`src/rtl/cordic_issue_sched.sv`:
```
// Two-requester round-robin issue scheduler for a fixed-latency CORDIC chain,
// with a source-tag delay line and a credit-protected first-word-fall-through result FIFO.
module cordic_issue_sched #(
    parameter int NXY   = 32,
    parameter int NZ    = 32,
    parameter int LAT   = 8,
    parameter int DEPTH = 16
) (
    input  logic           clk,
    input  logic           reset,
    input  logic           a_valid,
    output logic           a_ready,
    input  logic [NXY-1:0] a_x,
    input  logic [NXY-1:0] a_y,
    input  logic [NZ-1:0]  a_z,
    input  logic           b_valid,
    output logic           b_ready,
    input  logic [NXY-1:0] b_x,
    input  logic [NXY-1:0] b_y,
    input  logic [NZ-1:0]  b_z,
    output logic [NXY-1:0] pipe_xi,
    output logic [NXY-1:0] pipe_yi,
    output logic [NZ-1:0]  pipe_zi,
    input  logic [NXY-1:0] pipe_xo,
    input  logic [NXY-1:0] pipe_yo,
    input  logic [NZ-1:0]  pipe_zo,
    output logic           res_valid,
    input  logic           res_ready,
    output logic [NXY-1:0] res_x,
    output logic [NXY-1:0] res_y,
    output logic [NZ-1:0]  res_zo,
    output logic           res_src,
    output logic           busy
);
    localparam int AW = (DEPTH > 1) ? $clog2(DEPTH) : 1;
    localparam int CW = $clog2(DEPTH + 1);

    function automatic logic [AW-1:0] f_ptr_inc(input logic [AW-1:0] p);
        f_ptr_inc = (p == AW'(DEPTH - 1)) ? {AW{1'b0}} : p + AW'(1);
    endfunction

    logic           r_iv;
    logic           r_isrc;
    logic [NXY-1:0] r_ix;
    logic [NXY-1:0] r_iy;
    logic [NZ-1:0]  r_iz;
    logic           r_rr;
    logic [CW-1:0]  r_cnt;
    logic           r_dl_v   [LAT];
    logic           r_dl_src [LAT];
    logic [NXY-1:0] r_mem_x  [DEPTH];
    logic [NXY-1:0] r_mem_y  [DEPTH];
    logic [NZ-1:0]  r_mem_z  [DEPTH];
    logic           r_mem_s  [DEPTH];
    logic [AW-1:0]  r_wptr;
    logic [AW-1:0]  r_rptr;
    logic [CW-1:0]  r_occ;

    logic w_credit;
    logic w_grant_a;
    logic w_grant_b;
    logic w_acc_a;
    logic w_acc_b;
    logic w_acc;
    logic w_wr;
    logic w_pop;

    // r_cnt tracks issue-reg + delay-line + FIFO population: each job enters on accept and leaves on pop.
    assign w_credit  = (r_cnt < CW'(DEPTH));
    assign w_grant_a = a_valid & (~b_valid | ~r_rr);
    assign w_grant_b = b_valid & (~a_valid | r_rr);
    assign a_ready   = ~reset & w_credit & w_grant_a;
    assign b_ready   = ~reset & w_credit & w_grant_b;
    assign w_acc_a   = a_valid & a_ready;
    assign w_acc_b   = b_valid & b_ready;
    assign w_acc     = w_acc_a | w_acc_b;
    assign w_wr      = r_dl_v[LAT-1];
    assign w_pop     = res_valid & res_ready;

    assign pipe_xi   = r_ix;
    assign pipe_yi   = r_iy;
    assign pipe_zi   = r_iz;
    assign res_valid = (r_occ != {CW{1'b0}});
    assign busy      = (r_cnt != {CW{1'b0}});
    // Stale storage is masked so an empty FIFO presents zeros.
    assign res_x     = res_valid ? r_mem_x[r_rptr] : {NXY{1'b0}};
    assign res_y     = res_valid ? r_mem_y[r_rptr] : {NXY{1'b0}};
    assign res_zo    = res_valid ? r_mem_z[r_rptr] : {NZ{1'b0}};
    assign res_src   = res_valid ? r_mem_s[r_rptr] : 1'b0;

    // Control state: issue register, arbitration pointer, tag delay line, FIFO pointers and credits.
    always_ff @(posedge clk) begin
        if (reset) begin
            r_iv   <= 1'b0;
            r_isrc <= 1'b0;
            r_ix   <= {NXY{1'b0}};
            r_iy   <= {NXY{1'b0}};
            r_iz   <= {NZ{1'b0}};
            r_rr   <= 1'b0;
            r_cnt  <= {CW{1'b0}};
            r_wptr <= {AW{1'b0}};
            r_rptr <= {AW{1'b0}};
            r_occ  <= {CW{1'b0}};
            for (int i = 0; i < LAT; i++) begin
                r_dl_v[i]   <= 1'b0;
                r_dl_src[i] <= 1'b0;
            end
        end else begin
            r_iv <= w_acc;
            if (w_acc) begin
                r_isrc <= w_acc_b;
                r_ix   <= w_acc_b ? b_x : a_x;
                r_iy   <= w_acc_b ? b_y : a_y;
                r_iz   <= w_acc_b ? b_z : a_z;
                r_rr   <= w_acc_a;
            end
            r_dl_v[0]   <= r_iv;
            r_dl_src[0] <= r_isrc;
            for (int i = 1; i < LAT; i++) begin
                r_dl_v[i]   <= r_dl_v[i-1];
                r_dl_src[i] <= r_dl_src[i-1];
            end
            if (w_wr) begin
                r_wptr <= f_ptr_inc(r_wptr);
            end
            if (w_pop) begin
                r_rptr <= f_ptr_inc(r_rptr);
            end
            case ({w_wr, w_pop})
                2'b10:   r_occ <= r_occ + CW'(1);
                2'b01:   r_occ <= r_occ - CW'(1);
                default: r_occ <= r_occ;
            endcase
            case ({w_acc, w_pop})
                2'b10:   r_cnt <= r_cnt + CW'(1);
                2'b01:   r_cnt <= r_cnt - CW'(1);
                default: r_cnt <= r_cnt;
            endcase
        end
    end

    // Result storage is written only; occupancy alone decides what is valid.
    always_ff @(posedge clk) begin
        if (w_wr && !reset) begin
            r_mem_x[r_wptr] <= pipe_xo;
            r_mem_y[r_wptr] <= pipe_yo;
            r_mem_z[r_wptr] <= pipe_zo;
            r_mem_s[r_wptr] <= r_dl_src[LAT-1];
        end
    end
endmodule
```
`config.mk`:
```
export PLATFORM = asap7
export DESIGN_NAME = cordic_issue_sched
export DESIGN_NICKNAME = d
export VERILOG_FILES = /design/src/rtl/cordic_issue_sched.sv
export SDC_FILE = /design/constraint.sdc
export NUM_CORES = 1
export LEC_CHECK = 0
export ABC_AREA = 1
export BUFFER_PORTS_ARGS = -buffer_cell BUFx2_ASAP7_75t_R
export CAP_MARGIN = 20
export CORE_MARGIN = 1
export CORE_UTILIZATION = 45
export CORNER = BC
export DETAILED_ROUTE_END_ITERATION = 7
export PLACE_DENSITY = 0.65
export SLEW_MARGIN = 10
export SYNTH_ARGS = -nofsm -noshare
export SYNTH_HDL_FRONTEND = slang
export SYNTH_SLANG_ARGS = --single-unit
```
`constraint.sdc`:
```
# times in ps, capacitances in fF
create_clock -name clk -period 318 [get_ports clk]
set_input_delay 31.8 -clock clk [delete_from_list [all_inputs] [get_ports clk]]
set_output_delay 31.8 -clock clk [all_outputs]
set_load 5 [all_outputs]
```
## Yosys cells after proc, flatten, opt, wreduce, memory -nomap -nowiden

Memories as Yosys holds them, arrays and structs flattened. A register that Yosys moved wholly into a read port is not among the register bits.
Cells that the tools add are included.

| cells by class | value |
|---|---|
| divide/modulo/power cells | 0 |
| shift operators | 0 |
| reductions and logical operators | 6 |
| mux-type cells | 40 |
| eq/ne operators | 6 |
| bitwise logic cells | 31 |
| add/sub/neg operators | 6 |
| multipliers | 0 |
| magnitude comparators | 1 |

Operator list:

| cell | count |
|---|---|
| $mux W32 | 6 |
| $mux W4 | 10 |
| $mux W1 | 22 |
| $pmux W5 S2 | 2 |
| $or A1 B1 Y1 | 19 |
| $add A5 B1 Y5 const B | 2 |
| $reduce_bool A5 Y1 | 2 |
| $sub A5 B1 Y5 const B | 2 |
| $add A4 B1 Y4 const B | 2 |
| $and A1 B1 Y1 | 8 |
| $eq A4 B4 Y1 const B | 2 |
| $lt A5 B5 Y1 const B | 1 |
| $eq A2 B1 Y1 const B | 2 |
| $eq A2 B2 Y1 const B | 2 |
| $not A1 Y1 | 4 |
| $reduce_bool A2 Y1 | 2 |
| $logic_and A1 B1 Y1 | 1 |
| $logic_not A1 Y1 | 1 |

| storage, ports and cells | value |
|---|---|
| bits in read-only memories | 0 |
| bits of input ports | 293 |
| flip-flop bits (word level) | 117 |
| logic and storage cells | 106 |
| output and inout bits | 197 |
| bits in latches | 0 |
| memory bits (writable) | 1,568 |
| memories | 6 |

Memories:

| name | words | width | read ports | clocked after memory_dff | write ports | line | RTL |
|---|---|---|---|---|---|---|---|
| r_mem_x | 16 | 32 | 1 | 1 | 1 | 51 | `logic [NXY-1:0] r_mem_x [DEPTH];` |
| r_mem_y | 16 | 32 | 1 | 1 | 1 | 52 | `logic [NXY-1:0] r_mem_y [DEPTH];` |
| r_mem_z | 16 | 32 | 1 | 1 | 1 | 53 | `logic [NZ-1:0] r_mem_z [DEPTH];` |
| r_mem_s | 16 | 1 | 1 | 1 | 1 | 54 | `logic r_mem_s [DEPTH];` |
| r_dl_src | 8 | 1 | 8 | 0 | 8 | 50 | `logic r_dl_src [LAT];` |
| r_dl_v | 8 | 1 | 8 | 0 | 8 | 49 | `logic r_dl_v [LAT];` |

## Longest topological paths before layout

Gate-level depths: netlist of the first run.

| logic depth | value |
|---|---|
| depth in word-level cells | 8 |
| depth in mapped cells | 11 |

## Least setup slack after synthesis of the first run

Ideal clock, no wire load.

| timing | value |
|---|---|
| path kind | register to register |
| start | reg r_occ[3] |
| end | reg r_occ[3] |
| stages on the path, launching flop included | 11 |
| arrival | 244.5 ps |
| path slack | 58.4 ps |
| library setup time | 15.1 ps |
| period minus slack after synthesis | 259.6 ps |
| cell sequence | DFFHQNx1 NAND2x1 OAI21x1 NOR2x1 FAx1 INVx1 FAx1 NOR2x1 AO21x1 AOI21x1 OA21x2 |

| on the way | value |
|---|---|
| word-level cells in the longest chain between the ends | 4 |

Ends and longest elaborated chain:

| what | line | RTL |
|---|---|---|
| start, declared | 57 | `logic [CW-1:0] r_occ;` |
| start signal, assigned | 103 | `r_occ <= {CW{1'b0}};` |
| start signal, assigned | 130 | `2'b10: r_occ <= r_occ + CW'(1);` |
| start signal, assigned | 131 | `2'b01: r_occ <= r_occ - CW'(1);` |
| branches (longest 4 deep; another with $sub A5 B1 Y5) | n/a |  |

Several ways; the timed one is not identified.
A chain may end at the register's enable or synchronous reset.

==> summary.txt, run 1 <==
CTS tree: built
P per Cell Area: 19040 nW/µm²
Io pins: 490
Drt first-iter violations: 1705
Die width: 52.06 µm
Antenna Cells: 0
GRT Total Usage: 12.33%
Fin crit share: 114.7%
Clock Pin Slew Worst Setup and Hold Paths: 19 ps
Final setup viols: 97
Post-Route WL: 29700 µm
Post-synthesis simple-gate area fraction: 15.51%
Area growth, synth to finish: 16.73%
Worst path required time: 286 ps
Share of cells above drive strength 1: 33.62%
Yosys reg bits: 1689
Failing checks: negative setup slack
H-tree levels: 3
XOR/XNOR Fraction of Synth Area: 0.08535%
Worst-Margin Slew: 169.0 ps
DRT Pass-1 Iters: 4
Final GP Congestion: 0.5761
Vias in the first global route: 75900
Final Instance Area: 1316 µm²
Max-slew headroom: 47.20%
Mapped cell area: 1128 µm²
Via count: 85310
PortBufs: 489
Top FF cell, synth: DFFHQNx1
Std-Cell Core Area: 2498 µm²
Status: finished, violations left
Worst r2r path cells: 12
Die outline area: 2710 µm²
Clock sink count: 1689
Worst-Skew Late Latency: 84 ps
Syn. warnings: 1
Post-synth top cells: 2469 x AO21x1, 1689 x DFFHQNx1, 1113 x OA21x2, 936 x NOR2x1, 929 x NAND2x1
Final WS setup: -46.70 ps
Adder-cell share of the synthesized area: 0.05431%
Fin nets: 10570
Routed Antenna Nets: 0
Max Cap Viol: 0
Post-synthesis compound-gate area fraction: 32.70%
Die Height: 52.06 µm
Area share of the largest cell type after synthesis: 43.68%
Residual DRC: 0
Global-route wire length before repair: 42920 µm
DP HPWL: 16330 µm
RSZ-0062 raised after global routing: yes
Main combinational cell family by area after synthesis: compound AO/OA/AOI/OAI gates
Setup TNS: -3399 ps
Pin count of the biggest net entering global routing: 98
GRT overflow: 0
Seq/Total Area, Yosys: 43.68%
Async set or reset register ratio after synthesis: 0%
Unique masters post-synth: 28
Via-per-instance ratio: 7.898
Cells after synthesis: 9058
Kind of critical path: register to output pin
Startpoint Class: register
CTS Buf Count: 89
Max clock buf depth: 3
FP Rows: 185
Hold path depth: 5
Placed instance area: 1154 µm²
P_leak: 0.9568 µW
Leading post-synthesis cells by cell area: DFFHQNx1 44%, AO21x1 19%, OA21x2 10%, NOR2x1 7.3%, NAND2x1 7.2%
Final hold viol count: 0
Layout Skew: 10.02 ps
Routed len/inst: 2.749 µm
Max frequency: 2.742 GHz
Total power after layout: 25060 µW
Clock period minus worst slack: 364.7 ps
Mean post-synth cell area: 0.1245 µm²
Clk root buf: BUFx16f
IR drop worst, VDD: 7.516 mV
Cell taking the most area after synthesis: DFFHQNx1
Reg2Reg Setup Slack: 10 ps
Top-count cell post-synth: AO21x1
Count of final max-slew check failures: 0
CP Capture Type: output pin
Class of the worst hold path: input port to register
Crit path arrival time: 333 ps
Initial core utilization: 45.14%
Net Count, Synth: 9354
CP Max Fanout: 52
[final cells by class]
type                    count  area (µm²)
multi-input cells        5904       546.8
repair buffers           1943       185.3
flip-flops and latches   1689       492.6
clock inverters            31       4.214
fillers                 12020        1182
clock buffers             128       44.86
inverters                 641       28.45
well taps                 463       13.50
repair inverters            3      0.3791
[registers in the layout, indices dropped and copies added (netlist names), named ones only]
register,flops
r_mem_z,512
pipe_yi,32
r_mem_y,512
r_wptr,4
pipe_zi,32
r_dl_src,8
r_mem_x,512
r_occ,5
r_iv,1
r_isrc,1
r_rr,1
r_rptr,4
pipe_xi,32
r_dl_v,8
r_cnt,5
r_mem_s,16
[cells in the final DEF (no fill, tap or decap), types with 10 or more instances in the layout]
cell	n
NOR2x1	936
BUFx24	94
AO21x1	2458
BUFx8	12
BUFx16f	23
BUFx2	1363
DFFHQNx1	1685
BUFx12f	100
AOI21x1	110
OAI21x1	56
BUFx6f	152
INVx1	632
BUFx4	16
BUFx3	264
INVx3	19
OA211x2	102
NAND2x2	15
AOI22x1	53
BUFx12	10
OA21x2	1113
BUFx4f	32
NAND2x1	914
AO21x2	11
AND2x2	99
[layer usage]
metal  track usage [%]  vias to the layer above  wire [µm]
M2               29.76                    47090      11410
M3               25.34                     5477      14250
M5               1.773                       12        529
M7              0.1217                        -         33
M6            0.004541                        6          5
M4               2.986                      445       3470
M1                   -                    32280          -
[metrics by stage]
stage               instances  setup WS [ps]  hold slack (ps)  utilization [%]
finish                  10800         -46.70            18.42            52.70
global route            10800         -58.67            7.354            52.70
CTS                     10700         -56.49          0.08828            51.97
global placement         9485          23.08            32.87            46.20
floorplan                9058          58.38            32.83                -
detailed placement       9485          25.30            33.07            46.20
[cell families after synthesis]
family | count (synthesis)
flops | 1689
buf+inv | 1466
compound gates | 3904
xor+xnor | 6
simple gates | 1990
fa+ha+maj | 3
[report_power, final]
group / total [µW] / leakage, µW / internal [µW] / switching (µW)
Combinational: 9440 / 0.676 / 4710 / 4730
Clock: 7290 / 0.0485 / 4280 / 3010
Sequential: 8330 / 0.232 / 8240 / 87.5
[final timing paths]
check	from	to
max	register	res_zo[7]
min	pipe_zo[14]	r_mem_z[6][14]
max reg2reg	r_rr	pipe_xi[18]
min reg2reg	r_dl_src[0][6]	r_dl_src[0][7]
[repair_timing]
item	in CTS	in global routing
setup buffers	53	55
hold buffers	957	0
pin swaps	47	93
resized for setup	341	150
cloned	44	56
endpoints found under the hold margin	1673	0
endpoints found under the setup margin	100	99
[critical path, stage by stage, from the launching register on]
cell	delay (ps)
DFFHQNx3	50
BUFx6f	18
INVx8	9
BUFx12f	16
OA211x2	56
NOR2x1	8
AO21x1	13
AO21x1	14
AOI21x1	10
BUFx3	19
Power figures use the tool's default switching activity.
==> run 2: changes to the inputs <==
--- a/config.mk
+++ b/config.mk
@@ -8,11 +8,14 @@
 export ABC_AREA = 1
 export BUFFER_PORTS_ARGS = -buffer_cell BUFx2_ASAP7_75t_R
 export CAP_MARGIN = 20
+export CELL_PAD_IN_SITES_DETAIL_PLACEMENT = 0
+export CELL_PAD_IN_SITES_GLOBAL_PLACEMENT = 1
 export CORE_MARGIN = 1
 export CORE_UTILIZATION = 45
 export CORNER = BC
 export DETAILED_ROUTE_END_ITERATION = 7
-export PLACE_DENSITY = 0.65
+export PLACE_DENSITY = 0.78
+export SKIP_CTS_REPAIR_TIMING = 1
 export SLEW_MARGIN = 10
 export SYNTH_ARGS = -nofsm -noshare
 export SYNTH_HDL_FRONTEND = slang
==> run 2 against run 1 <==
Compared with the run above:
- the flow finishes with violations (max-slew violations, negative setup slack)
- global-route usage shrank 0.92 points
- non-clock buffer count fell by 447
- final cell count fell by 4.1%
==> summary.txt, run 2 (synthesis results as in run 1) <==
Fin crit share: 126.7% (+12 points)
CP Capture Type: register
Io pins: 490 (unchanged)
Layout Skew: 9.190 ps (-0.8315 ps)
Worst-Skew Late Latency: 83 ps (-2 ps)
CP Max Fanout: 65 (+25%)
GRT M4 Usage: 3.269% (+0.28 points)
Die outline area: 2710 µm² (unchanged)
Pin count of the biggest net entering global routing: 116 (+18%)
CP startpoint: r_dl_v[0][7]
Clock Pin Slew Worst Setup and Hold Paths: 16 ps (-3 ps)
Largest regs: r_mem_x (512), r_mem_y (512), r_mem_z (512)
Switch Pwr: 7527 µW (-3.9%)
H-tree levels: 3 (unchanged)
Drt first-iter violations: 1591 (-6.7%)
Startpoint Class: register
Clock period minus worst slack: 403.1 ps (+38.35 ps)
Antenna Cells: 0 (unchanged)
Largest delay contributor family on the critical path: buffers and inverters
Worst-Margin Slew: 417.0 ps (+248.1 ps)
Sw frac: 30.74% (-0.51 points)
Final GP Congestion: 0.5836 (+1.3%)
Max frequency: 2.481 GHz (-9.5%)
Routed Antenna Nets: 0 (unchanged)
FP Rows: 185 (unchanged)
Count of final max-slew check failures: 44 (+44)
Buf/Inv on CP: 2 (-2)
Min-Delay Startpoint: pipe_zo[30]
Die width: 52.06 µm (unchanged)
P_leak: 0.9111 µW (-4.8%)
Reg2Reg Setup Slack: -85 ps (-95 ps)
Fin nets: 10120 (-4.2%)
Hold path depth: 4 (-1)
Via count: 82460 (-3.3%)
Most frequent cells in the layout: 2469 x AO21x1, 1685 x DFFHQNx1, 1113 x OA21x2
Global-route wire length before repair: 39750 µm (-7.4%)
CTS Buf Count: 90 (+1.1%)
Failing checks: max-slew violations, negative setup slack
Routed len/inst: 2.768 µm (+0.69%)
Placed Cells: 9464 (-0.22%)
Std-Cell Core Area: 2498 µm² (unchanged)
IR drop worst, VDD: 8.626 mV (+15%)
Worst reg2reg startpoint: r_dl_v[0][7]
Max clock buf depth: 3 (unchanged)
Worst path required time: 388 ps (+102 ps)
Largest stage delay, worst path: 70 ps (+14 ps)
Status: finished, violations left
Post-Layout Cell Count: 10360 (-4.1%)
GRT M2 Usage: 27.62% (-2.1 points)
GRT overflow: 0 (unchanged)
Class of the worst hold path: input port to register
Pre-CTS setup slack: 20.04 ps (-5.260 ps)
RSZ-0062 raised after global routing: yes
M3 GRT Util: 22.84% (-2.5 points)
Die Height: 52.06 µm (unchanged)
Clock power share: 31.6% (+2.5 points)
Most used routing layer: M2
Max-slew headroom: -30.32% (-78 points)
DRT Pass-1 Iters: 4 (unchanged)
Clk root buf: BUFx16f
Crit path arrival time: 473 ps (+140 ps)
CP Cell Sequence: NOR2x1 > AND3x4 > NAND2x2 > BUFx24 > BUFx3 > NAND2x1 > OA21x2
Hold path endpoint: r_mem_z[15][30]
Final hold viol count: 0 (unchanged)
P per Cell Area: 19240 nW/µm² (+1.1%)
Via-per-instance ratio: 7.962 (+0.81%)
Clock sink count: 1689 (unchanged)
Most common cell after layout, fill and taps aside: AO21x1
Vias in the first global route: 70030 (-7.7%)
R2R Path End: r_mem_z[8][10]
DP HPWL: 16510 µm (+1.1%)
Internal cell power: 16960 µW (-1.6%)
Residual DRC: 0 (unchanged)
Post-Route WL: 28670 µm (-3.5%)
Crit-path slowest cell: BUFx3
GRT Total Usage: 11.42% (-0.92 points)
Worst r2r path cells: 7 (-5)
Share of cells above drive strength 1: 30.51% (-3.1 points)
Final WS setup: -85.05 ps (-38.35 ps)
Setup TNS: -5653 ps (-2253 ps)
Final setup viols: 127 (+31%)
Max Cap Viol: 0 (unchanged)
Area growth, synth to finish: 12.86%
Seq pwr share: 34.0% (+0.8 points)
CTS tree: built
Initial core utilization: 45.14% (unchanged)
PortBufs: 489 (unchanged)
Combinational share of power: 34.4% (-3.3 points)
Kind of critical path: register to register
run 2: through the flow:
stage               hold WS, ps  total power (µW)  util, %  cell area [µm²]
floorplan                 32.83             14520        -             1128
global placement          32.92             15890    46.13             1152
detailed placement        33.06             15900    46.13             1152
CTS                      -50.96             23420    48.24             1205
global route             -1.553             25040    50.95             1273
finish                    3.946             24490    50.95             1273
run 2: worst max-delay path by stage:
| stage | endpoint | slack, ps | cells after the start |
|---|---|---|---|
| global placement | res_x[0] | 3 | 9 |
| finish | r_mem_z[8][10] | -85 | 7 |
| global route | r_mem_z[8][9] | -78 | 7 |
| detailed placement | res_x[1] | 20 | 9 |
| CTS | res_x[1] | -89 | 9 |
| floorplan | r_occ[3] | 58 | 10 |
run 2: layout make-up:
type	count	area [µm²]
clock buffers	141	50.30
multi-input cells	5903	546.5
inverters	641	28.47
repair inverters	2	0.3062
clock inverters	22	2.260
well taps	463	13.50
flip-flops and latches	1689	492.6
fillers	12190	1225
repair buffers	1496	138.5
run 2: per-layer routing:
metal  vias to the layer above  routed length, µm
M1                       31390                  -
M2                       45810              11350
M3                        4878              13670
M4                         381               3174
M5                           4                467
M6                           2                  0
M7                           -                  5
run 2: worst min-delay path, delay by kind of cell:
kind / cells / cell delay [ps]
buffers and inverters: 3 / 47
AO/OA/AOI/OAI: 1 / 19
run 2: power by group through the flow:
| stage | clock, µW | sequential (µW) | combinational (µW) |
|---|---|---|---|
| CTS | 7780 | 8350 | 7300 |
| floorplan | 0 | 8600 | 5920 |
| finish | 7740 | 8330 | 8410 |
| global placement | 0 | 8620 | 7280 |
| detailed placement | 0 | 8620 | 7280 |
| global route | 7990 | 8330 | 8720 |
==> run 3: changes to the inputs <==
--- a/config.mk
+++ b/config.mk
@@ -13,6 +13,7 @@
 export CORE_MARGIN = 1
 export CORE_UTILIZATION = 45
 export CORNER = BC
+export CTS_BUF_LIST = BUFx16f_ASAP7_75t_R
 export DETAILED_ROUTE_END_ITERATION = 7
 export PLACE_DENSITY = 0.78
 export SKIP_CTS_REPAIR_TIMING = 1
==> constraint.sdc (replaced) <==
# times in ps, capacitances in fF
create_clock -name clk -period 420 [get_ports clk]
set_input_delay 42 -clock clk [delete_from_list [all_inputs] [get_ports clk]]
set_output_delay 42 -clock clk [all_outputs]
set_load 5 [all_outputs]
==> run 3 against run 2 <==
Compared with the run above:
- the run ends with negative setup slack unresolved
- hold slack improved by 0.86 ps
- register-to-register slack improved by 210 ps
- critical endpoint is now res_x[12]
- critical path type is now register to output pin
- utilization fell by 2.8 points
- sequential power fell by 24%
- final area fell by 5.4%
==> summary.txt, run 3 (synthesis results as in run 1) <==
CTS tree: built
Post-Route WL: 26950 µm (-6.0%)
Max-slew headroom: 7.362% (+38 points)
Clock power share: 26.7% (-4.9 points)
P per Cell Area: 13520 nW/µm² (-30%)
GRT overflow: 0 (unchanged)
Antenna Cells: 0 (unchanged)
GRT Total Usage: 11.31% (-0.11 points)
Clock period minus worst slack: 433.8 ps
Initial core utilization: 45.14% (unchanged)
DP HPWL: 15900 µm (-3.7%)
RSZ-0062 raised after global routing: yes
H-tree levels: 3 (unchanged)
Clk root buf: BUFx16f
Most common cell after layout, fill and taps aside: AO21x1
Worst path required time: 378 ps (-10 ps)
Post-Layout Cell Count: 9906 (-4.4%)
Drt first-iter violations: 1683 (+5.8%)
Largest stage delay, worst path: 57 ps (-13 ps)
CP Cell Sequence: BUFx3 > BUFx12f > AO21x1 > AO21x1 > AO21x1 > AO21x1 > AOI21x1 > BUFx2
Final hold viol count: 0 (unchanged)
CP most frequent cell: AO21x1
Die width: 52.06 µm (unchanged)
Residual DRC: 0 (unchanged)
Die Height: 52.06 µm (unchanged)
PortBufs: 489 (unchanged)
Max clock buf depth: 3 (unchanged)
IR drop worst, VDD: 7.243 mV (-16%)
Final GP Congestion: 0.5868 (+0.55%)
Global-route wire length before repair: 39300 µm (-1.1%)
Internal cell power: 10810 µW (-36%)
CP Max Fanout: 82 (+26%)
Clock Pin Slew Worst Setup and Hold Paths: 13 ps (-3 ps)
Class of the worst hold path: input port to register
Die outline area: 2710 µm² (unchanged)
P_leak: 0.8301 µW (-8.9%)
Combinational share of power: 34.5% (about the same)
Pre-CTS setup slack: 83.60 ps (+63.56 ps)
CTS Buf Count: 90 (unchanged)
Pin count of the biggest net entering global routing: 119 (+2.6%)
Vias in the first global route: 69090 (-1.3%)
Crit-path slowest cell: DFFHQNx3
Std-Cell Core Area: 2498 µm² (unchanged)
Final Instance Area: 1204 µm² (-5.4%)
Count of final max-slew check failures: 0 (-100%)
Hold_ws: 4.802 ps (+0.8556 ps)
Final WS setup: -13.77 ps (+71.29 ps)
Failing checks: negative setup slack
Worst-Skew Late Latency: 81 ps (-2 ps)
Layout Skew: 11.09 ps (+1.900 ps)
Startpoint Class: register
Placed instance area: 1142 µm² (-0.91%)
Max frequency: 2.305 GHz
Routed len/inst: 2.720 µm (-1.7%)
Most frequent cells in the layout: 2469 x AO21x1, 1685 x DFFHQNx1, 1113 x OA21x2
Via count: 79070 (-4.1%)
Final setup viols: 9 (-93%)
Max Cap Viol: 0 (unchanged)
Seq pwr share: 38.8% (+4.8 points)
FP Rows: 185 (unchanged)
Via-per-instance ratio: 7.982 (+0.25%)
Kind of critical path: register to output pin
Io pins: 490 (unchanged)
Routed Antenna Nets: 0 (unchanged)
Setup TNS: -59.12 ps (+5594 ps)
CP Capture Type: output pin
Status: finished, violations left
Crit path arrival time: 392 ps (-81 ps)
Clock sink count: 1689 (unchanged)
Switch Pwr: 5455 µW (-28%)
Largest regs: r_mem_x (512), r_mem_y (512), r_mem_z (512)
Share of cells above drive strength 1: 27.05% (-3.5 points)
Area growth, synth to finish: 6.766%
Fin crit share: 103.3%
Fin nets: 9668 (-4.5%)
Worst-Margin Slew: 296.4 ps (-120.6 ps)
Placed Cells: 9408 (-0.59%)
Sw frac: 33.53% (+2.8 points)
DRT Pass-1 Iters: 4 (unchanged)
run 3: worst paths after layout:
kind                  start               to  slack (ps)  cells past startpoint
min             pipe_xo[22]  r_mem_x[14][22]           5                      3
min reg2reg  r_dl_src[0][0]   r_dl_src[0][1]          30                      1
max reg2reg    r_dl_v[0][7]  r_mem_x[12][27]         130                      5
max                register        res_x[12]         -14                      8
run 3: power groups by stage:
stage | Combinational [µW] | Sequential, µW | Clock, µW
3_5_place_dp | 5440 | 6530 | 0
5_1_grt | 5850 | 6310 | 4550
4_1_cts | 5450 | 6320 | 4390
6_report | 5610 | 6310 | 4350
3_3_place_gp | 5430 | 6530 | 0
2_1_floorplan | 4480 | 6510 | 0
run 3: critical path: cells and delay by family, from the launching register on:
| kind | cells | cell delay (ps) |
|---|---|---|
| AO/OA/AOI/OAI | 5 | 102 |
| buffers and inverters | 3 | 58 |
| flip-flops | 1 | 57 |
run 3: layer usage:
layer	GRT usage, %	up-vias	wire length, µm
M5	1.935	10	497
M1	-	30490	-
M7	0	-	0
M3	22.64	4061	12840
M2	27.40	44140	10930
M6	0	2	5
M4	3.169	373	2668
run 3: area by class of cell:
class,instances,area (µm²)
Clock inverter,70,5.365
Inverter,641,28.49
Multi-Input combinational cell,5903,546.4
Timing Repair Buffer,1047,87.58
Clock buffer,93,29.83
Tap cell,463,13.50
Sequential cell,1689,492.6
Fill cell,12460,1294
run 3: per-stage QoR:
stage               utilization [%]  power (µW)
global route                  48.20       16710
detailed placement            45.71       11970
global placement              45.71       11960
floorplan                         -       11000
finish                        48.20       16270
CTS                           47.12       16160
